**src/rtl/servo_bank.sv**
```systemverilog
// servo_bank: multi-channel servo PWM generator with per-channel angle ramping; define SERVO_SWEEP_EN to add auto-sweep (sweep_en, SWEEP_MAX)
module servo_bank #(
    parameter int CH = 4,
    parameter int AW = 8,
    parameter int PERIOD_US = 20000,
    parameter int MIN_US = 1000,
    parameter int US_PER_DEG = 6,
    parameter int MAX_ANGLE = 180,
`ifdef SERVO_SWEEP_EN
    parameter int SWEEP_MAX = 90,
`endif
    localparam int CW = (CH > 1) ? $clog2(CH) : 1
) (
    input  logic          clk,
    input  logic          rst,
    input  logic          tick_us,
    input  logic          tick_ms,
    input  logic          wr_en,
    input  logic [CW-1:0] wr_ch,
    input  logic [AW-1:0] wr_target,
    input  logic [7:0]    wr_speed,
    input  logic [3:0]    wr_step,
`ifdef SERVO_SWEEP_EN
    input  logic [CH-1:0] sweep_en,
`endif
    output logic [CH-1:0] servo_pin,
    output logic [CH-1:0] busy,
    output logic          frame_start
);
    logic [31:0]   r_cnt;
    logic          r_fs;
    logic [CH-1:0] r_pin;
    logic [CH-1:0] r_busy;
    logic [31:0]   r_lw    [CH];
    logic [AW-1:0] r_cur   [CH];
    logic [AW-1:0] r_tgt   [CH];
    logic [7:0]    r_speed [CH];
    logic [3:0]    r_step  [CH];
    logic [7:0]    r_div   [CH];
    logic          w_wrap;
    logic [AW-1:0] w_wr_tgt;
    logic [CH-1:0] w_event;
    logic [31:0]   w_diff  [CH];
    logic [31:0]   w_mv    [CH];
    logic [AW-1:0] w_next  [CH];
    logic [31:0]   w_width [CH];

    assign w_wrap      = tick_us && (r_cnt == 32'(PERIOD_US - 1));
    assign w_wr_tgt    = (wr_target > AW'(MAX_ANGLE)) ? AW'(MAX_ANGLE) : wr_target;
    assign servo_pin   = r_pin;
    assign busy        = r_busy;
    assign frame_start = r_fs;

    // per-channel ramp step (clamped to remaining distance) and pulse width from current angle
    always_comb begin
        for (int i = 0; i < CH; i++) begin
            w_event[i] = r_div[i] == r_speed[i];
            w_diff[i]  = (r_cur[i] < r_tgt[i]) ? 32'(r_tgt[i]) - 32'(r_cur[i]) : 32'(r_cur[i]) - 32'(r_tgt[i]);
            w_mv[i]    = (32'(r_step[i]) < w_diff[i]) ? 32'(r_step[i]) : w_diff[i];
            w_next[i]  = (r_cur[i] < r_tgt[i]) ? AW'(32'(r_cur[i]) + w_mv[i]) : AW'(32'(r_cur[i]) - w_mv[i]);
            w_width[i] = 32'(MIN_US) + 32'(r_cur[i]) * 32'(US_PER_DEG);
        end
    end

    // frame counter, wrap pulse, width latch at wrap, and pins updated only on tick_us
    always_ff @(posedge clk) begin
        if (rst) begin
            r_cnt <= '0;
            r_fs  <= 1'b0;
            r_pin <= '0;
            for (int i = 0; i < CH; i++) r_lw[i] <= 32'(MIN_US);
        end else begin
            r_fs <= w_wrap;
            if (tick_us) begin
                r_cnt <= w_wrap ? '0 : r_cnt + 32'd1;
                for (int i = 0; i < CH; i++) begin
                    r_pin[i] <= r_cnt < r_lw[i];
                    if (w_wrap) r_lw[i] <= w_width[i];
                end
            end
        end
    end

    // ramp dividers and angle motion; a same-cycle write lands after the ramp so the ramp sees old tgt/step
    always_ff @(posedge clk) begin
        if (rst) begin
            r_busy <= '0;
            for (int i = 0; i < CH; i++) begin
                r_cur[i]   <= '0;
                r_tgt[i]   <= '0;
                r_speed[i] <= '0;
                r_step[i]  <= 4'd1;
                r_div[i]   <= '0;
            end
        end else begin
            for (int i = 0; i < CH; i++) begin
                r_busy[i] <= r_cur[i] != r_tgt[i];
                if (tick_ms) begin
                    r_div[i] <= w_event[i] ? '0 : r_div[i] + 8'd1;
                    if (w_event[i]) r_cur[i] <= w_next[i];
                end
`ifdef SERVO_SWEEP_EN
                if (sweep_en[i] && r_cur[i] == r_tgt[i]) r_tgt[i] <= (r_tgt[i] == '0) ? AW'(SWEEP_MAX) : '0;
`endif
                if (wr_en && wr_ch == CW'(i)) begin
                    r_tgt[i]   <= w_wr_tgt;
                    r_speed[i] <= wr_speed;
                    r_step[i]  <= wr_step;
                    r_div[i]   <= '0;
                end
            end
        end
    end
endmodule
```
**config.mk**
```make
export PLATFORM = asap7
export DESIGN_NAME = servo_bank
export DESIGN_NICKNAME = d
export VERILOG_FILES = /design/src/rtl/servo_bank.sv
export SDC_FILE = /design/constraint.sdc
export NUM_CORES = 1
export LEC_CHECK = 0
export BUFFER_PORTS_ARGS = -buffer_cell BUFx2_ASAP7_75t_R
export CAP_MARGIN = 5
export CORE_ASPECT_RATIO = 0.7
export CORE_UTILIZATION = 50
export CORNER = TC
export CTS_CLUSTER_SIZE = 20
export DETAILED_ROUTE_END_ITERATION = 10
export PLACE_DENSITY = 0.71
export SYNTH_ARGS = -nofsm -noshare
export SYNTH_HDL_FRONTEND = slang
export SYNTH_SLANG_ARGS = --single-unit
```
**constraint.sdc**
```tcl
# times in ps, capacitances in fF
create_clock -name clk -period 1400 [get_ports clk]
set_clock_uncertainty 15 [all_clocks]
set_input_delay 140 -clock clk [delete_from_list [all_inputs] [get_ports clk]]
set_output_delay 140 -clock clk [all_outputs]
set_load 10 [all_outputs]
```
After elaboration in Yosys (flattened, before gate mapping)

Memories as Yosys holds them, arrays and structs flattened.
Index checks and enable logic that the tools add are counted.

Reduce and logical (&&, ||, !) cells: 6
Equality and inequality tests: 12
$add $sub $neg: 25
Mux-type cells: 83
$mul: 4
Bitwise operators: 28
$lt $le $gt $ge: 13

Operators with widths:

| kind                                              | count |
|---|---|
| 2-to-1 mux 8 bit                                  | 33 |
| 2-to-1 mux 32 bit                                 | 5 |
| less-than comparator 32 bit                       | 4 |
| less-than comparator 4 x 32 -> 1 bit              | 4 |
| subtractor 8 x 8 -> 9 bit                         | 8 |
| adder 10 x 11 -> 12 bit, first input constant     | 4 |
| 2-to-1 mux 12 bit                                 | 4 |
| multiplier 8 x 2 -> 10 bit, second input constant | 4 |
| 2-to-1 mux 1 bit                                  | 37 |
| adder 32 x 1 -> 32 bit, second input constant     | 1 |
| adder 8 x 1 -> 8 bit, second input constant       | 4 |
| adder 8 bit                                       | 4 |
| == test 32 x 15 -> 1 bit, second input constant   | 1 |
| == test 8 bit                                     | 4 |
| less-than comparator 8 bit                        | 4 |
| != test 8 bit                                     | 4 |
| subtractor 8 bit                                  | 4 |
| bitwise OR 1 bit                                  | 28 |
| 2-to-1 mux 4 bit                                  | 4 |
| > comparator 8 bit, second input constant         | 1 |
| logical AND 1 bit                                 | 5 |
| == test 2 bit, second input constant              | 2 |
| == test 2 x 1 -> 1 bit, second input constant     | 1 |
| zero test 2 bit                                   | 1 |

Word-level logic and storage cells: 181
Memories: 6
Bits in registers: 41
Memory bits (writable): 192
Input port bits: 27

Memory list:

| name    | depth | width | rd ports | clocked after Yosys merged registers in | write ports | line | source |
|---|---|---|---|---|---|---|---|
| r_lw    | 4     | 12    | 4        | 0                                       | 4           | 34   | `logic [31:0] r_lw [CH];` |
| r_cur   | 4     | 8     | 4        | 0                                       | 4           | 35   | `logic [AW-1:0] r_cur [CH];` |
| r_div   | 4     | 8     | 4        | 0                                       | 4           | 39   | `logic [7:0] r_div [CH];` |
| r_speed | 4     | 8     | 4        | 0                                       | 4           | 37   | `logic [7:0] r_speed [CH];` |
| r_tgt   | 4     | 8     | 4        | 0                                       | 4           | 36   | `logic [AW-1:0] r_tgt [CH];` |
| r_step  | 4     | 4     | 4        | 0                                       | 4           | 38   | `logic [3:0] r_step [CH];` |

Longest topological paths before layout

Gate-level depths: netlist (run 1).
An unclocked memory read counts as a cell.

Depth in word-level cells: 8
Depth in mapped cells: 24
Mapped depth without buffers: 23

Least setup slack after synthesis (run 1)

Ideal clock, no wire load.

Path kind: reg-to-reg
Start: memory r_cur[2][1]
End: memory r_cur[2][6]
Setup slack: 568.8 ps
Buffers on the path: 0
Setup time: 6.4 ps
Arrival time: 809.9 ps
Stages on the path, launching flop included: 23
Clock period less this slack: 831.2 ps
Required time: 1378.6 ps
Path through: DFFHQNx1 -> INVx1 -> FAx1 -> INVx1 -> MAJx2 -> OA211x2 -> OA21x2 -> OA211x2 -> OR5x1 -> OR4x1 -> AO211x2 -> NAND2x1 -> OA21x2 -> NAND2x1 -> XNOR2x2 -> FAx1 -> FAx1 -> FAx1 -> INVx1 -> AND5x1 -> AO21x1 -> XNOR2x2 -> AO32x1

RTL lines:

| element         | line |
|---|---|
| start, declared | 35 |

==> results of run 1 <==
## cells in the mapped netlist (17+ instances only)
master	n	area [sq um]
BUFx2	104	7.58
FAx1	22	4.49
OR3x1	104	9.10
AO22x1	22	2.89
AND2x2	101	8.84
AOI21x1	25	2.92
AO221x1	18	2.62
INVx1	193	8.44
OR4x1	19	1.94
OA21x2	121	12.3
NOR2x1	39	3.41
XOR2x2	51	8.18
AND4x1	41	4.18
OR2x2	45	3.94
AO21x1	161	14.1
OA211x2	46	5.37
NAND2x1	139	12.2
XNOR2x2	113	18.1
AND3x1	112	9.80
DFFHQNx1	229	66.8
MAJx2	59	7.74
OAI21x1	112	13.1
AOI22x1	17	2.48
NOR3x1	20	3.21
AO32x1	21	2.45
## cell families after synthesis
logic type / synth area share
xor+xnor: 0.105
buf+inv: 0.0672
flops: 0.265
simple gates: 0.240
compound gates: 0.274
fa+ha+maj: 0.0486
## sequential cells by signal, indices dropped and copies added (netlist names)
register and flops:
r_cur 32, r_cnt 32, frame_start 1, r_step 16
servo_pin 4, r_tgt 32, r_div 32, r_speed 32
r_lw 44, busy 4
## stage by stage
step           power [uW]  utilization  area (sq um)  worst slack (ps)
2_1_floorplan        1320            -           252               569
3_3_place_gp         1390        0.505           252               485
3_5_place_dp         1410        0.505           252               469
4_1_cts              1540        0.515           256               474
5_1_grt              1610        0.515           256               434
6_report             1550        0.515           256               461
## worst paths after layout
check              start     endpoint  slack, ps  depth (start not counted)
max          r_cur[1][4]  r_cur[1][7]        461                         22
min           r_lw[1][9]   r_lw[1][9]         38                          1
max reg2reg  r_cur[1][4]  r_cur[1][7]        461                         22
min reg2reg   r_lw[1][9]   r_lw[1][9]         38                          1
## metal layers
metal | track usage | vias to the layer above | wire length [microns]
M6 | 0 | 0 | 0
M5 | 0.00948 | 0 | 62
M7 | 0 | - | 0
M1 | - | 6951 | -
M2 | 0.270 | 10100 | 2240
M4 | 0.0272 | 61 | 558
M3 | 0.197 | 1028 | 2420
## area by class of cell
type,instances,share of cell area
Multi-Input combinational cell,1494,0.655
Inverter,196,0.0337
Sequential cell,229,0.261
Clock buffer,16,0.0179
Tap cell,173,0.0197
Clock inverter,2,0.000569
Timing Repair Buffer,42,0.0126
## power breakdown
group	leakage [uW]	internal, uW	switching (uW)	total [uW]
combinational	0.181	557	582	1140
clock	0.00732	69.8	68.8	139
sequential	0.0504	224	47.9	272
total	0.239	850	699	1550
==> flow_summary.toml, run 1 <==
[placement]
io_buffer_count = 35
hpwl_microns = 3940
dpl.cell_count = 2134
place_congestion = 0.573

[synth]
ys_ff_latch = 229
synth_cells = 2031
synth_nets = 2080
ys_types = 41
synth_flop_cell = "DFFHQNx1"
syn_avg_cell_area_sq_um = 0.124
synth-seq-area-share = 0.265
async_flop_share = 0
yosysWarnings = 1
syn-cell-area_sq_um = 252

[clocking]
postCtsHoldBufs = 0
cts_inserted_buffers = 15
postCtsSetupRepairBufs = 0
clkSlewWorstSetupHoldPaths_ps = 17
clockBufferDepth = 3
insertion_delay_ps = 87
h-tree-depth = 1
cts_resized = 0
cts_sinks = 229
tritoncts = "built"
cts_root_buffer = "BUFx8"

[hold_path]
hp-class = "flip-flop to flip-flop"

[detailed_routing]
wire_per_inst_microns = 2.45
drtIter0Drc = 393
ant_nets = 0
route.vias.total = 18200
drtPass1Iterations = 4
wl_microns = 5280
drc = 0
viasPerCell = 8.45

[final_layout]
synthToLayoutAreaGrowth_pct = 1.88
fillers = 2518
fin_cells = 2152
drive_above_1_share = 0.319
seq_area_sq_um = 66.8
fin_nets = 2027
final_common_cell = "DFFHQNx1"
num_antenna_cells = 0
final_cell_mix = "DFFHQNx1 (229), INVx1 (192), AO21x1 (161)"
multi_input_area_sq_um = 168

[worst_setup_path]
cpMostUsedCell = "NAND2x1"
critical_path_class = "flip-flop to flip-flop"
cp-start-kind = "flip-flop"
slowest_stage = "DFFHQNx1"
critical_path_arrival_ps = 997
crit_path_cell_trace = "INVx1, NAND2x1, AO221x1, AO22x1, AND4x1, OA222x2, XOR2x2, AND5x1, NAND2x1, OA21x2, NAND2x1, XNOR2x2, FAx1, FAx1, INVx1, OR4x1, AO21x1, AO221x1, AND4x1, AOI211x1, OA21x2, OAI21x1"
path_buf_inv = 2
cp_top_family = "compound AO/OA/AOI/OAI gates"
required_ps = 1458
cp_max_fo = 21
end_kind = "flip-flop"
crit_path_max_incr_delay_ps = 119

[timing]
hold_slack_ps = 37.6
fin_crit_ps = 939
slew_viol_final = 0
slew_headroom = 0.340
fmax_mhz = 1070
finalSetupViolations = 0
rsz0062_at_grt = "false"
tightestPinTransition_ps = 211
finalCritPeriodShare = 0.671
hold_viol = 0
setup_tns_ps = 0

[die]
die_h_microns = 20.8
start_util = 0.505
rows = 69
core-area_sq_um = 498
fp.dieArea_sq_um = 598
io_pins = 36
fp.dieW_microns = 28.8

[grt]
overflow = 0
grtUsageTotal = 0.104
grt_pass1_wl_microns = 8230
grt_pass1_vias = 16100
grt_max_degree = 92

[pwr]
ir_drop_mv = 3.56
p_leak_uw = 0.239
powerDensity_mw_per_mm2 = 6050

[job]
drv_cap = 0

[outcome]
outcome = "complete, no violations"
(Power assumes the default switching activity.)
==> inputs of run 2 (changes only) <==
- ABC_AREA: not set -> 1
- clock period: 1400 -> 894 ps (I/O delays scaled with it)
==> flow_summary.toml, run 2 <==
[detailed_routing]
wire_per_inst_microns = 2.21
drc = 0
wl_microns = 5300
drtIter0Drc = 323
wl_m4_microns = 501
m3_length_microns = 2470
route.vias.total = 18600
drtPass1Iterations = 4
ant_nets = 0
m2_length_microns = 2250
viasPerCell = 7.78

[die]
io_pins = 36
die_h_microns = 21.1
rows = 70
core-area_sq_um = 514
fp.dieArea_sq_um = 618
start_util = 0.507
fp.dieW_microns = 29.3

[grt]
use_m4 = 0.0230
grt_pass1_vias = 16700
grt_pass1_wl_microns = 8400
overflow = 0
grt_util_m3 = 0.195
use_m2 = 0.265
grtUsageTotal = 0.101
grt_max_degree = 39
grt_busiest_layer = "M2"

[placement]
place_congestion = 0.607
hpwl_microns = 4230
place_ws_ps = 93.8
io_buffer_count = 35

[worst_setup_path]
end_kind = "flip-flop"
reg2reg_depth = 22
crit_path_start = "r_cur[1][4]"
cp-start-kind = "flip-flop"
critical_path_arrival_ps = 859
cp_max_fo = 15
critical_path_class = "flip-flop to flip-flop"
required_ps = 948
r2r_start = "r_cur[1][4]"

[clocking]
cts_inserted_buffers = 15
cts_root_buffer = "BUFx8"
h-tree-depth = 1
postCtsHoldBufs = 0
postCtsSetupRepairBufs = 0
tritoncts = "built"
cts_resized = 0
clockBufferDepth = 3
clkSlewWorstSetupHoldPaths_ps = 16
cts_sinks = 229
insertion_delay_ps = 86

[synth]
synth_nets = 2281
synth_compound_gate_area_share = 0.275
synth-seq-area-share = 0.256
synth_comb_area_leader = "compound AO/OA/AOI/OAI gates"
ys_ff_latch = 229
syn_avg_cell_area_sq_um = 0.117
async_flop_share = 0
synth_cells = 2232
synthSimpleGateAreaFrac = 0.275
yosysWarnings = 1
yosys.area_share.adder = 0.0182
yosys-top-cells-area = "DFFHQNx1 (26%), NOR2x1 (7.8%), NAND2x1 (7.5%)"
syn-cell-area_sq_um = 261
synth_xor_area_frac = 0.0777
ys_types = 46
yosys.area.top_type = "DFFHQNx1"
synth_flop_cell = "DFFHQNx1"
synth_most_common_cell = "INVx1"
yosys.area.top_type_share = 0.256
netlist_top_cells_count = "INVx1 (369), NOR2x1 (231), DFFHQNx1 (229)"

[final_layout]
num_antenna_cells = 0
largest_register_ffs = 44
drive_above_1_share = 0.195
fin_nets = 2266
largest_register = "r_lw"
final_cell_mix = "INVx1 (369), NOR2x1 (231), DFFHQNx1 (229)"
synthToLayoutAreaGrowth_pct = 2.65
final_common_cell = "INVx1"

[timing]
slew_headroom = 0.384
finalSetupViolations = 0
setup_tns_ps = 0
slew_viol_final = 0
hold_viol = 0
finalCritPeriodShare = 0.900
fin_ws_ps = 89.1
fmax_mhz = 1240
fin_crit_ps = 805
rsz0062_at_grt = "false"
tightestPinTransition_ps = 197

[hold_path]
hp-class = "primary input to flip-flop"
whs_path_depth = 2
min_from = "wr_speed[1]"

[job]
drv_cap = 0

[outcome]
outcome = "complete, no violations"

[pwr]
p_leak_uw = 0.234
ir_drop_mv = 4.79
powerDensity_mw_per_mm2 = 8780
p_total_uw = 2350
==> run 2: final cells by class <==
class / instances / area (sq um)
sequential: 229 / 66.8
clock buffer: 18 / 5.22
fill: 2619 / 247
inverter: 406 / 18.7
multi-input combinational: 1524 / 169
clock inverter: 1 / 0.146
timing repair buffer: 41 / 3.08
tap: 176 / 5.13
==> run 2: metal layers <==
| metal | vias up | part of all wire |
|---|---|---|
| M7 | - | 0 |
| M6 | 0 | 0 |
| M5 | 0 | 0.015 |
| M4 | 69 | 0.095 |
| M3 | 927 | 0.47 |
| M2 | 10400 | 0.42 |
| M1 | 7283 | - |
==> run 2: where the power goes <==
part	total [uW]	internal, uW	switching, uW
Combinational	1710	643	1070
Sequential	400	347	52.8
Clock	235	125	109
Total	2350	1120	1230
==> run 2: logic make-up after synthesis <==
group / Yosys count
flip-flops: 229
AND/OR/NAND/NOR: 746
adder cells (fa/ha/maj): 24
AO/OA/AOI/OAI: 628
XOR/XNOR: 126
buffers and inverters: 479
==> run 2: worst paths after layout <==
| check | endpoint | slack [ps] |
|---|---|---|
| setup / recovery | r_cur[1][6] | 89 |
| hold reg to reg | r_lw[2][3] | 41 |
| setup reg to reg | r_cur[1][6] | 89 |
| hold / removal | r_speed[1][1] | 19 |
==> run 2: worst max-delay path: stages (launching register included) <==
cell	delay [ps]
DFFHQNx1	93
INVx3	30
NAND2x2	24
NAND2x2	17
NOR2x2	16
NAND2x1	14
OAI21x1	88
NOR2x1	45
OAI21x1	37
AOI21x1	20
NOR2x1	18
OAI21x1	37
INVx3	27
OAI21x1	17
AOI21x1	34
XOR2x2	41
FAx1	31
FAx1	44
FAx1	47
OR2x2	33
OAI21x1	12
XOR2x1	27
OAI21x1	13
==> run 2: metrics by stage <==
| step | util | std cells | hold WS, ps | area [sq um] |
|---|---|---|---|---|
| after global routing | 0.520 | 2395 | 14.3 | 268 |
| after global placement | 0.510 | 2376 | 40.6 | 262 |
| after floorplan | - | 2232 | 38.4 | 261 |
| after detailed placement | 0.510 | 2376 | 40.9 | 262 |
| final | 0.520 | 2395 | 19.1 | 268 |
| after CTS | 0.520 | 2395 | 17.1 | 268 |
==> inputs of run 3 (changes only) <==
- CELL_PAD_IN_SITES_DETAIL_PLACEMENT: not set -> 1
- CELL_PAD_IN_SITES_GLOBAL_PLACEMENT: not set -> 2
- CORE_UTILIZATION: 50 -> 42
- PLACE_DENSITY: 0.71 -> 0.86
==> flow_summary.toml, run 3 (synthesized netlist as in run 2, its figures left out) <==
[worst_setup_path]
cp_max_fo = 13
crit_path_start = "r_cur[2][1]"
required_ps = 952
cp-endpoint = "r_cur[2][6]"
cp-start-kind = "flip-flop"
slowest_stage = "DFFHQNx1"
end_kind = "flip-flop"
crit_path_max_incr_delay_ps = 80
timing.rr.end = "r_cur[2][6]"
critical_path_class = "flip-flop to flip-flop"
cpMostUsedCell = "OAI21x1"
regToRegSetupSlack_ps = 101
crit_path_cell_trace = "INVx1, FAx1, INVx1, AOI21x1, OAI21x1, NOR2x1, OAI21x1, NAND2x1, OAI21x1, NOR2x1, NAND3x1, NAND2x1, AOI21x1, XNOR2x2, FAx1, FAx1, AO21x1, OAI21x1, XNOR2x2, OAI21x1"
reg2reg_depth = 20
r2r_start = "r_cur[2][1]"
critical_path_arrival_ps = 850

[placement]
place_congestion = 0.592
io_buffer_count = 35
place_area_sq_um = 263
hpwl_microns = 4760

[final_layout]
synthToLayoutAreaGrowth_pct = 3.11
utilization = 0.441
fin_nets = 2268
final_cell_mix = "INVx1 (369), NOR2x1 (231), DFFHQNx1 (229)"
largest_register_ffs = 44
largest_register = "r_lw"
drive_above_1_share = 0.196
final_common_cell = "INVx1"
fillers = 3993
post-route-cell-area_sq_um = 269
num_antenna_cells = 0

[timing]
tightestPinTransition_ps = 200
slew_headroom = 0.376
setup_tns_ps = 0
rsz0062_at_grt = "false"
hold_viol = 0
fmax_mhz = 1260
fin_crit_ps = 793
slew_viol_final = 0
finalSetupViolations = 0
finalCritPeriodShare = 0.887

[detailed_routing]
drc = 0
ant_nets = 0
drtPass1Iterations = 4
wl_m4_microns = 395
m2_length_microns = 2720
wl_microns = 5950
viasPerCell = 7.76
wire_per_inst_microns = 2.46
drtIter0Drc = 366
m3_length_microns = 2780
route.vias.total = 18700

[clocking]
cts_root_buffer = "BUFx8"
h-tree-depth = 1
tritoncts = "built"
clkSlewWorstSetupHoldPaths_ps = 19
clockBufferDepth = 3
cts_inserted_buffers = 16
postCtsSetupRepairBufs = 0
cts_resized = 0
insertion_delay_ps = 86
postCtsHoldBufs = 0
cts_sinks = 229

[grt]
grt_max_degree = 34
grtUsageTotal = 0.0980
grt_pass1_vias = 17800
grt_pass1_wl_microns = 9340
overflow = 0

[outcome]
outcome = "complete, no violations"

[pwr]
p_leak_uw = 0.236
ir_drop_mv = 2.83
powerDensity_mw_per_mm2 = 8870
p_total_uw = 2380

[die]
die_h_microns = 22.8
rows = 76
start_util = 0.428
fp.dieW_microns = 31.8
core-area_sq_um = 609
io_pins = 36
fp.dieArea_sq_um = 726

[hold_path]
hp-class = "primary input to flip-flop"

[job]
drv_cap = 0
run 3: stage by stage:
step / hold WS [ps] / std cells / worst slack, ps
6_report: 16.8 / 2415 / 101
3_5_place_dp: 40.8 / 2392 / 102
5_1_grt: 13.7 / 2415 / 67.1
3_3_place_gp: 40.6 / 2392 / 116
2_1_floorplan: 38.4 / 2232 / 188
4_1_cts: 13.0 / 2415 / 107
run 3: worst min path at each step:
stage                    endpoint  slack [ps]         from  cells past startpoint
floorplan              r_lw[0][3]          38   r_lw[0][3]                      1
global placement       r_lw[3][3]          41   r_lw[3][3]                      1
detailed placement     r_lw[3][5]          41   r_lw[3][5]                      1
CTS                 r_speed[1][2]          13  wr_speed[2]                      2
global route        r_speed[2][1]          14  wr_speed[1]                      2
finish              r_speed[2][2]          17  wr_speed[2]                      2
run 3: final cells by class:
class	count	area [sq um]	share of cell area
inverters	406	18.7	0.0694
repair buffers	42	3.16	0.0118
clock buffers	19	5.66	0.0211
multi-input cells	1524	169	0.627
well taps	191	5.57	0.0207
flip-flops and latches	229	66.8	0.248
clock inverters	4	0.394	0.00146
run 3: where the power goes:
group / internal [uW] / switching [uW] / leakage, uW
registers: 347 / 53.7 / 0.0504
clock network: 137 / 118 / 0.00939
logic: 645 / 1080 / 0.176
run 3: worst max-delay path, delay by kind of cell (launching register included):
kind                     cells  cell delay, ps
adder cells (fa/ha/maj)      3             139
buffers and inverters        2              90
flip-flops                   1              80
AND/OR/NAND/NOR              5             125
XOR/XNOR                     2              86
AO/OA/AOI/OAI                8             237
run 3: metal layers:
metal / up-vias / global-route usage / share of wire
M1: 7289 / - / -
M2: 10700 / 0.262 / 0.46
M3: 721 / 0.191 / 0.47
M4: 53 / 0.0142 / 0.066
M5: 0 / 0.00791 / 0.010
M6: 0 / 0 / 0
M7: - / 0 / 0
